**src/rtl/block_serial_add_sub.sv**
```systemverilog
// block_serial_add_sub: multi-cycle adder/subtractor.
// Each clock resolves one BLOCK_SIZE-bit slice, starting with the lowest slice.
// Inside a slice, carries come from generate/propagate lookahead.
// A registered carry connects each slice to the next one.
// Operands enter through a valid/ready handshake, and results leave through another.
// Optional feature macro: ZERO_FLAG_EN adds the registered zero flag output ZF.
module block_serial_add_sub #(
  parameter int DATA_WIDTH = 8,
  parameter int BLOCK_SIZE = 2,
  localparam int STAGES_COUNT = DATA_WIDTH / BLOCK_SIZE
) (
  input  logic                  clk,
  input  logic                  rst,
  input  logic                  in_valid,
  output logic                  in_ready,
  input  logic [DATA_WIDTH-1:0] A,
  input  logic [DATA_WIDTH-1:0] B,
  input  logic                  sub,
  input  logic                  Cin,
  output logic                  out_valid,
  input  logic                  out_ready,
  output logic [DATA_WIDTH-1:0] S,
  output logic                  CF,
`ifdef ZERO_FLAG_EN
  output logic                  ZF,
`endif
  output logic                  OF
);

  localparam int STAGE_W = (STAGES_COUNT > 1) ? $clog2(STAGES_COUNT) : 1;
  localparam logic [STAGE_W-1:0] LAST_STAGE = STAGE_W'(STAGES_COUNT - 1);

  typedef enum logic [1:0] {
    IDLE,
    RUN,
    DONE
  } state_t;

  state_t                state_q;
  logic [DATA_WIDTH-1:0] a_q;
  logic [DATA_WIDTH-1:0] b_q;      // already inverted for subtraction
  logic                  sub_q;
  logic                  carry_q;  // carry into the current slice
  logic [STAGE_W-1:0]    stage_q;
  logic [DATA_WIDTH-1:0] s_q;
  logic [DATA_WIDTH-1:0] s_d;
  logic                  cf_q;
  logic                  of_q;
  logic                  in_ready_q;
  logic                  out_valid_q;

  // Datapath for the slice that stage_q currently selects.
  logic [BLOCK_SIZE-1:0] a_slice;
  logic [BLOCK_SIZE-1:0] b_slice;
  logic [BLOCK_SIZE-1:0] p;
  logic [BLOCK_SIZE-1:0] g;
  logic [BLOCK_SIZE-1:0] sum_slice;
  logic [BLOCK_SIZE:0]   c;

`ifdef ZERO_FLAG_EN
  logic zf_acc_q;  // running AND of the per-slice zero checks
  logic zf_q;
  logic slice_zero;
`endif

  // Expanded lookahead carry into bit idx+1 of the slice. Each term is a generate
  // that propagates through all higher bits up to idx. The final term carries cin
  // through the whole chain.
  function automatic logic lookahead_carry(input logic [BLOCK_SIZE-1:0] gv,
                                           input logic [BLOCK_SIZE-1:0] pv,
                                           input logic                  cin,
                                           input int                    idx);
    logic acc;
    logic prop;
    acc  = gv[idx];
    prop = pv[idx];
    for (int j = idx - 1; j >= 0; j--) begin
      acc  = acc | (prop & gv[j]);
      prop = prop & pv[j];
    end
    return acc | (prop & cin);
  endfunction

  // Select the operand slice. Constant-index decode keeps the mux simple.
  always_comb begin
    a_slice = '0;
    b_slice = '0;
    for (int k = 0; k < STAGES_COUNT; k++) begin
      if (stage_q == STAGE_W'(k)) begin
        a_slice = a_q[k*BLOCK_SIZE +: BLOCK_SIZE];
        b_slice = b_q[k*BLOCK_SIZE +: BLOCK_SIZE];
      end
    end
  end

  assign c[0] = carry_q;

  genvar gi;
  generate
    for (gi = 0; gi < BLOCK_SIZE; gi++) begin : g_bit
      assign p[gi]         = a_slice[gi] ^ b_slice[gi];
      assign g[gi]         = a_slice[gi] & b_slice[gi];
      assign c[gi+1]       = lookahead_carry(g, p, carry_q, gi);
      assign sum_slice[gi] = p[gi] ^ c[gi];
    end
  endgenerate

  // Merge the freshly computed slice into its position in the result word.
  always_comb begin
    s_d = s_q;
    for (int k = 0; k < STAGES_COUNT; k++) begin
      if (stage_q == STAGE_W'(k)) begin
        s_d[k*BLOCK_SIZE +: BLOCK_SIZE] = sum_slice;
      end
    end
  end

`ifdef ZERO_FLAG_EN
  assign slice_zero = (sum_slice == '0);
`endif

  // Control FSM. All outputs and datapath state are registered here.
  always_ff @(posedge clk or posedge rst) begin
    if (rst) begin
      state_q     <= IDLE;
      a_q         <= '0;
      b_q         <= '0;
      sub_q       <= 1'b0;
      carry_q     <= 1'b0;
      stage_q     <= '0;
      s_q         <= '0;
      cf_q        <= 1'b0;
      of_q        <= 1'b0;
      in_ready_q  <= 1'b1;
      out_valid_q <= 1'b0;
`ifdef ZERO_FLAG_EN
      zf_acc_q    <= 1'b0;
      zf_q        <= 1'b0;
`endif
    end else begin
      case (state_q)
        IDLE: begin
          if (in_valid) begin
            a_q        <= A;
            b_q        <= sub ? ~B : B;
            sub_q      <= sub;
            carry_q    <= sub ? ~Cin : Cin;
            stage_q    <= '0;
            in_ready_q <= 1'b0;
`ifdef ZERO_FLAG_EN
            zf_acc_q   <= 1'b1;
`endif
            state_q    <= RUN;
          end
        end
        RUN: begin
          s_q     <= s_d;
          carry_q <= c[BLOCK_SIZE];
`ifdef ZERO_FLAG_EN
          zf_acc_q <= zf_acc_q & slice_zero;
`endif
          if (stage_q == LAST_STAGE) begin
            // Carry out of the MSB and carry into the MSB drive the flags.
            cf_q        <= sub_q ? ~c[BLOCK_SIZE] : c[BLOCK_SIZE];
            of_q        <= c[BLOCK_SIZE] ^ c[BLOCK_SIZE-1];
`ifdef ZERO_FLAG_EN
            zf_q        <= zf_acc_q & slice_zero;
`endif
            out_valid_q <= 1'b1;
            state_q     <= DONE;
          end else begin
            stage_q <= stage_q + STAGE_W'(1);
          end
        end
        DONE: begin
          if (out_ready) begin
            out_valid_q <= 1'b0;
            in_ready_q  <= 1'b1;
            state_q     <= IDLE;
          end
        end
        default: begin
          out_valid_q <= 1'b0;
          in_ready_q  <= 1'b1;
          state_q     <= IDLE;
        end
      endcase
    end
  end

  assign in_ready  = in_ready_q;
  assign out_valid = out_valid_q;
  assign S         = s_q;
  assign CF        = cf_q;
  assign OF        = of_q;
`ifdef ZERO_FLAG_EN
  assign ZF        = zf_q;
`endif

endmodule
```
**config.mk**
```make
export PLATFORM = asap7
export DESIGN_NAME = block_serial_add_sub
export DESIGN_NICKNAME = d
export VERILOG_FILES = /design/src/rtl/block_serial_add_sub.sv
export SDC_FILE = /design/constraint.sdc
export NUM_CORES = 1
export LEC_CHECK = 0
export ABC_AREA = 0
export BUFFER_PORTS_ARGS = -buffer_cell BUFx2_ASAP7_75t_R
export CAP_MARGIN = 25
export CORE_MARGIN = 1.2
export CORE_UTILIZATION = 40
export CORNER = BC
export DETAILED_ROUTE_END_ITERATION = 12
export RECOVER_POWER = 100
export SLEW_MARGIN = 20
export SYNTH_ARGS = -nofsm -noshare
export SYNTH_HDL_FRONTEND = slang
export SYNTH_SLANG_ARGS = --single-unit
```
**constraint.sdc**
```tcl
# times in ps, capacitances in fF
create_clock -name clk -period 230 [get_ports clk]
set_input_delay 46 -clock clk [delete_from_list [all_inputs] [get_ports clk]]
set_output_delay 46 -clock clk [all_outputs]
set_load 0.5 [all_outputs]
```
==> impl_summary.md, run 1 <==
Setup path
Data on the critical path arrives at its endpoint at 236 ps. STA classifies the critical path endpoint as a flop. The worst setup path is of the flop to flop kind. At the worst endpoint, the required time is 255 ps.

The cell at the slowest stage of the critical path is DFFASRHQNx1_ASAP7_75t_R. The maximum fanout along the worst path is 16. The worst setup path is launched from a flop. The critical path goes through BUFx6f > NAND2x1 > OA211x2 > NOR2x1 > FAx1 > OR2x2 > OA21x2.

The stage delay of the slowest cell on the critical path is roughly 48 ps.

Route
The detail route stage leaves a number of antenna-violating nets equal to 0. The average wire per standard cell is 1.42 um. The via count of the routed design is 1786. For this block, the initial DRC count from the detailed router was 35. After detailed routing, the total wire length is 463 um.

Dividing the detail-routed via count by the number of cells gives 5.48. In the routed design, unresolved DRC markers number 0. The length of the first detailed-routing pass in iterations is 2.

Floorplan
The die outline width is 10.7 um. The starting density of the core is 41.2%. The area of the die is 115 um2. The die is 10.7 um tall.

34 I/O pins were placed. The core region is 66.9 um2. The number of placement rows is 30.

STA
The period utilization is 91.8%. Setup repair after global routing left no endpoint under its margin. The final sum of negative setup slack is 0 ps. For the final database, setup skew stands at 3.09 ps. For this run, the top clock speed supported by timing is around 4.7 GHz. For the pin with the worst max-slew slack, the measured transition is 114 ps. The number of pins exceeding their max-slew limit in the final report came to 0.

The number of failing setup endpoints in the final timing report is 0. The minimum period implied by the final worst setup slack is 211 ps. The number of endpoints with negative hold slack in the final report is 0. Measured against its own limit, the worst slew margin works out to 64.4%.

Synth
The cell type with the highest aggregate area in the netlist is DFFASRHQNx1_ASAP7_75t_R. After synthesis, the netlist uses 27 different library cells. The fraction of synthesis flops using an asynchronous set or reset pin is 100%. In the synthesized netlist the dominant register cell turns out to be DFFASRHQNx1_ASAP7_75t_R. Summed over its instances, the top area cell type makes up 46.7% of the synthesized netlist area. Synthesis handed over a netlist of a little under 200 instances. Synthesis inferred 34 register bits. The share of the Yosys chip area taken by registers is between 40% and 50%. The post-synthesis cell area is 27.6 um2. The number of warnings printed during yosys synthesis is 1. The per-instance average area after synthesis is 0.143 um2. After synthesis, the cell types taking the most area are DFFASRHQNx1_ASAP7_75t_R, NAND2x1_ASAP7_75t_R, OA21x2_ASAP7_75t_R, INVx1_ASAP7_75t_R, OR2x2_ASAP7_75t_R.

Placement
The post-placement cell area is 33.2 um2. The congestion estimate from routability-driven global placement came to 0.530. The final HPWL from detailed placement is 360 um. The number of buffer cells added on primary ports is 33. The instance count after placement with tap cells included is 318.

Power
The total power per unit cell area is 44500 nW/um2. The combinational power share is 58.3%. In this run switching power makes up between 30% and 40% of total power. The clock network is responsible for 10.4% of the overall power.

Internal power comes to about 940 uW. The overall power of the completed layout is about 1500 uW. VDD sags by at most 0.0101 V. The switching power total is 571 uW. The analysis attributes to cell leakage a power of 0.0173 uW. The register share of total power is 31.4%.

CTS
The TritonCTS clock tree is done. The clock latency reported for the late side of the worst-skew pair is 38 ps. The number of buffers created by CTS is 5. After clock tree synthesis, the repair step resized 0 gates. The number of buffers between clock root and the deepest sink is 2.

The CTS sink count is 34. The tree is rooted in a BUFx2_ASAP7_75t_R. The number of hold buffers added after CTS was 0. The number of buffers inserted to repair setup after CTS is 0.

The maximum level of the CTS H-tree is 2. After clock tree synthesis, the clock-pin slew on the worst setup and hold paths is 23 ps.

Global routing
The layer with the highest usage is M2. The global routing M3 resource utilization is 10.4%. The wire length of the first global-routing pass is 778 um. Entering global routing, the biggest net connects 20 pins. The M2 layer usage reported by global route is a little under an eighth. The overall fraction of global-route tracks in use is 5.40%. The overall overflow remaining after global route is 0. The number of global-route vias before repair was around 1700. The M4 usage is 2.33%.

Cells and area
The final net count is approximately 290. The cell area after layout is 34.0 um2. The fraction of final layout cells with drive strength greater than 1 is 42.1%.

Summing all multi-input logic gate instances after layout gives 12.8 um2. The count of cells in the finished layout, fillers not included, comes to 326. The number of antenna repair diodes is 0. The area of all sequential standard cells is about 13 um2. The layout filler cell count is 376. From synthesis to final layout, the design area changed by 23.1%.

Run
The max capacitance violation total is 0.

Outcome
The flow ran to the end, and the final reports show no timing, DRC or antenna violations.

Worst hold path
The path class of the tightest hold or removal check is input port to flop.
[layout make-up]
cell class | count | area share [%]
Tie cell | 34 | 4.38
Sequential cell | 34 | 37.9
Tap cell | 60 | 5.15
Inverter | 26 | 3.35
Clock buffer | 8 | 2.49
Timing Repair Buffer | 41 | 9.09
Multi-Input combinational cell | 123 | 37.6
[synth_stat cells, drive strengths merged (2+ instances only)]
cell,instances
AND3,2
XOR2,4
OA21,26
INV,26
BUF,9
OR2,11
OAI21,3
OA211,8
NAND2,33
OR4,3
AO21,4
NOR2,4
AND2,5
XNOR2,7
DFFASRHQN,34
OR3,7
[layer usage]
| layer | share of wire [%] | wire [um] | vias up |
|---|---|---|---|
| M7 | 0 | 0 | - |
| M6 | 0 | 0 | 0 |
| M5 | 4.5 | 21 | 0 |
| M4 | 7.6 | 35 | 19 |
| M3 | 47 | 218 | 70 |
| M2 | 41 | 188 | 977 |
| M1 | - | - | 720 |
[layout by cell type, fill, tap and decap left out, types with 4 or more instances in the layout]
master                   netlist  final
AO21x1_ASAP7_75t_R             4      4
OA211x2_ASAP7_75t_R            8      8
OR3x1_ASAP7_75t_R              7      7
DFFASRHQNx1_ASAP7_75t_R       34     34
AND2x2_ASAP7_75t_R             5      5
INVx1_ASAP7_75t_R             26     26
XOR2x2_ASAP7_75t_R             4      4
OR2x2_ASAP7_75t_R             11     11
BUFx2_ASAP7_75t_R              7     44
XNOR2x2_ASAP7_75t_R            5      5
NOR2x1_ASAP7_75t_R             4      4
TIEHIx1_ASAP7_75t_R            1     34
NAND2x1_ASAP7_75t_R           33     33
OA21x2_ASAP7_75t_R            26     26
[critical path: cells and delay by family (launching register included)]
kind            cells  cell delay, ps
fa+ha+maj           1              42
buf+inv             1              21
flops               1              48
simple gates        3              42
compound gates      2              44
[flip-flops by register name, indices dropped and copies added, names as in the netlist]
signal,cells
carry_q,1
CF,1
stage_q,2
sub_q,1
b_q,8
in_ready,1
state_q,2
OF,1
a_q,8
out_valid,1
S,8
[path summary, 6_finish.rpt]
check / from / endpoint / slack (ps) / cells past startpoint
setup / recovery: stage_q[0] / S[6] / 19 / 7
hold / removal: A[0] / a_q[0] / 20 / 2
setup reg to reg: stage_q[0] / S[6] / 19 / 7
hold reg to reg: in_ready / in_ready / 40 / 1
max in group asynchronous: rst / b_q[1] / 145 / 3
min in group asynchronous: rst / S[5] / 22 / 2
[power groups by stage]
stage | sequential [uW] | combinational, uW | clock (uW)
final | 474 | 881 | 157
after floorplan | 474 | 748 | 0
after global routing | 482 | 933 | 166
after CTS | 475 | 895 | 159
after detailed placement | 483 | 892 | 0
after global placement | 483 | 889 | 0
[through the flow]
step           hold slack (ps)  utilization [%]  setup slack [ps]
5_1_grt                   17.5             50.8              11.7
6_report                  19.7             50.8              18.9
3_3_place_gp              39.3             49.6              24.5
4_1_cts                   19.3             50.9              18.5
3_5_place_dp              39.6             49.6              21.1
2_1_floorplan             38.2                -              13.3
[kinds of logic after synthesis]
group,count (synthesis),synth area share (%)
flops,34,46.7
fa+ha+maj,1,0.740
xor+xnor,11,6.50
compound gates,45,17.9
buf+inv,35,6.81
simple gates,66,21.2
other cells,1,0.158
Power figures use the tool's default switching activity.
==> run 2, diff against run 1 <==
Settings changed: BUFFER_PORTS_ARGS -buffer_cell BUFx2_ASAP7_75t_R to not set, CORE_UTILIZATION 40 to 48, DONT_BUFFER_PORTS set to 1, PLACE_DENSITY set to 0.65.
==> run 2 against run 1 <==
  * First-iteration DRC count is the same
  * Power shrank 2.9%
  * Cell count fell by 12%
  * Non-clock buffer count down 34
  * Combinational power is 5.2% lower
  * Flip-flop and latch count unchanged
  * Die area shrank 13%
  * Clock power about the same
  * Via count shrank 2.7%
  * Clock-buffer cell count is the same
==> impl_summary.md, run 2 (synthesis results as in run 1) <==
Setup path
The startpoint kind of the worst setup timing path was a flop (unchanged). The worst flop-to-flop path startpoint is stage_q[0] (unchanged). Cells along the critical path: BUFx3 > NAND2x1 > OA211x2 > NOR2x1 > FAx1 > OR2x2 > OA21x2 (was BUFx6f > NAND2x1 > OA211x2 > NOR2x1 > FAx1 > OR2x2 > OA21x2). The critical path capture point type is a flop (unchanged). The capture instance of the worst register-to-register path is S[6] (unchanged). The critical path launch point is stage_q[0] (unchanged).

The data arrival time at the worst-slack endpoint was 246 ps (was 236 ps). The register-to-register setup slack is 9 ps (was 19 ps). The stage delay of the slowest cell on the critical path came to 50 ps (was 48 ps). The required time of the critical path is 255 ps (about the same). The maximum fanout along the worst path is 10 (was 16).

The cell count of the worst reg-to-reg path is 7 (unchanged). The cell at the slowest stage of the critical path is FAx1_ASAP7_75t_R (was DFFASRHQNx1_ASAP7_75t_R). The worst setup path category was flop to flop (unchanged).

Cells and area
The post-synthesis to final-layout area growth is 13.7% (was 23.1%). The final net count is 254 (was 288). The number of antenna repair diodes is 0 (unchanged). Commonest non-fill, non-tap cells in the layout: DFFASRHQNx1_ASAP7_75t_R, TIEHIx1_ASAP7_75t_R, NAND2x1_ASAP7_75t_R (was BUFx2_ASAP7_75t_R, DFFASRHQNx1_ASAP7_75t_R, TIEHIx1_ASAP7_75t_R). The layout filler cell count came to 325 (was 376).

The fraction of final layout cells with drive strength greater than 1 is 33.2% (was 42.1%).

Route
The overall routed net length was 466 um (was 463 um). The length of the first detailed-routing pass in iterations is 2 (unchanged). The number of antenna-violating nets in the routed design is 0 (unchanged). The average via count per standard cell is 6.08 (was 5.48). The M2 wire length is 178 um (was 188 um). The number of DRC violations after detailed-routing iteration 0 is 35 (unchanged). The via count of the routed design is 1738 (was 1786). The final routed DRC violation total is 0 (unchanged). The average wire per standard cell is 1.63 um (was 1.42 um). The detailed-routed wire length on M3 is 230 um (was 218 um).

The detailed-routed wire length on M4 is 34 um (was 35 um).

Placement
The number of buffer cells added on primary ports is 0 (was 33). The final HPWL from detailed placement was 354 um (was 360 um). The routability-driven placement congestion ratio is 0.535 (was 0.530).

CTS
The maximum level of the CTS H-tree is 2 (unchanged). The number of hold buffers added after CTS is 0 (unchanged). The TritonCTS clock tree is done (unchanged).

The clock latency reported for the late side of the worst-skew pair is 37 ps (was 38 ps). The root buffer cell is BUFx2_ASAP7_75t_R (unchanged). The CTS sink count is 34 (unchanged). The number of buffers created by CTS is 5 (unchanged). The clock input transition at the sequential cells of the worst setup and hold paths is 22 ps (was 23 ps). The number of buffers between clock root and the deepest sink is 2 (unchanged).

STA
The final hold slack is 8.74 ps (was 19.7 ps). The relative slew slack is 65.7% (was 64.4%). The period utilization is 95.9% (was 91.8%). Setup repair after global routing missed its margin: false (unchanged). The number of pins exceeding their max-slew limit in the final report is 0 (unchanged).

The minimum period implied by the final worst setup slack is 221 ps (was 211 ps). The number of endpoints with negative hold slack in the final report is 0 (unchanged). The final sum of negative setup slack is 0 ps (unchanged).

The slew at the pin closest to its max-slew limit is 110 ps (was 114 ps). The number of failing setup endpoints in the final timing report is 0 (unchanged). The maximum achievable frequency is 4.53 GHz (was 4.74 GHz).

The clock tree skew after final layout is 2.77 ps (was 3.09 ps).

Worst hold path
The path category of the worst min-delay check is input port to flop (unchanged). The source of the worst hold timing path was A[0] (unchanged). The depth of the worst hold-timing path was 1 (was 2).

The endpoint of the worst hold path is a_q[0] (unchanged).

Floorplan
The number of placement rows is 27 (was 30). The count of boundary I/O pins is 34 (unchanged). The floorplan core area was 54.7 um2 (was 66.9 um2). The die height is 9.98 um (was 10.7 um).

The starting density of the core is 50.4% (was 41.2%). The die outline width is 9.98 um (was 10.7 um). The area of the die is 99.6 um2 (was 115 um2).

Power
The total power per unit cell area is 46700 nW/um2 (was 44500 nW/um2). The register share of total power is 32.5% (was 31.4%). The worst-case vdd ir drop came to 0.00860 V (was 0.0101 V).

The total internal power came to 903 uW (was 941 uW). The leakage power is 0.0158 uW (was 0.0173 uW). The net switching share of the total power came to 38.4% (was 37.8%). The switching power total is 564 uW (was 571 uW). The combinational power share was 56.9% (was 58.3%).

The clock power share came to 10.6% (was 10.4%).

Run
The max capacitance violation total is 0 (unchanged).

Outcome
Outcome: completed (unchanged).

Global routing
The overall fraction of global-route tracks in use was 6.12% (was 5.40%). The wire length of the first global-routing pass was 778 um (unchanged). The maximum number of pins on one net before global-route repair is 35 (was 20). The number of global-route vias before repair was 1680 (was 1675). The overall overflow remaining after global route is 0 (unchanged).
==> run 2: how the worst max path moves through the flow <==
| stage | to | slack (ps) | depth (start not counted) |
|---|---|---|---|
| detailed placement | S[6] | 2 | 7 |
| finish | S[6] | 9 | 7 |
| CTS | S[6] | 10 | 7 |
| floorplan | S[6] | 13 | 6 |
| global route | S[6] | 2 | 7 |
| global placement | S[6] | 6 | 7 |
==> run 2: final cells by class <==
cell class / instances / area (um2) / area share (%)
clock buffer: 8 / 0.846 / 2.69
inverter: 26 / 1.14 / 3.62
timing repair buffer: 7 / 0.685 / 2.18
sequential: 34 / 12.9 / 41.1
tap: 54 / 1.57 / 5.02
multi-input combinational: 123 / 12.8 / 40.7
tie: 34 / 1.49 / 4.74
==> run 2: what timing repair did <==
item	4_1_cts	5_1_grt
gates resized for setup	0	0
setup buffers	1	0
endpoints found under the setup margin	1	0
==> run 2: power by group through the flow <==
stage / sequential, uW / combinational, uW / clock, uW
5_1_grt: 484 / 880 / 165
2_1_floorplan: 474 / 748 / 0
6_report: 477 / 835 / 156
4_1_cts: 478 / 843 / 159
3_3_place_gp: 485 / 806 / 0
3_5_place_dp: 485 / 817 / 0
==> run 2: metal layers <==
| metal | vias to the layer above | share of wire [%] | track usage (%) |
|---|---|---|---|
| M1 | 652 | - | - |
| M6 | 0 | 0 | 0 |
| M7 | - | 0 | 0 |
| M3 | 82 | 49 | 12.2 |
| M5 | 0 | 4.7 | 2.42 |
| M4 | 20 | 7.3 | 2.82 |
| M2 | 984 | 38 | 12.5 |
==> run 2: metrics by stage <==
| stage | instance area [um2] | std cells | setup WS [ps] | utilization, % | total power, uW |
|---|---|---|---|---|---|
| 6_report | 31.4 | 286 | 9.38 | 57.4 | 1470 |
| 4_1_cts | 31.4 | 286 | 10.5 | 57.5 | 1480 |
| 2_1_floorplan | 29.0 | 226 | 13.3 | - | 1220 |
| 5_1_grt | 31.4 | 286 | 2.05 | 57.4 | 1530 |
| 3_3_place_gp | 30.5 | 277 | 6.35 | 55.8 | 1290 |
| 3_5_place_dp | 30.5 | 277 | 2.45 | 55.8 | 1300 |
==> run 2: critical path, delay by kind of cell (launching register included) <==
kind | cells | cell delay (ps)
AOI/OAI and AO/OA | 2 | 45
and+or+nand+nor | 3 | 41
buffers and inverters | 1 | 23
adders and majority gates | 1 | 50
DFF | 1 | 48
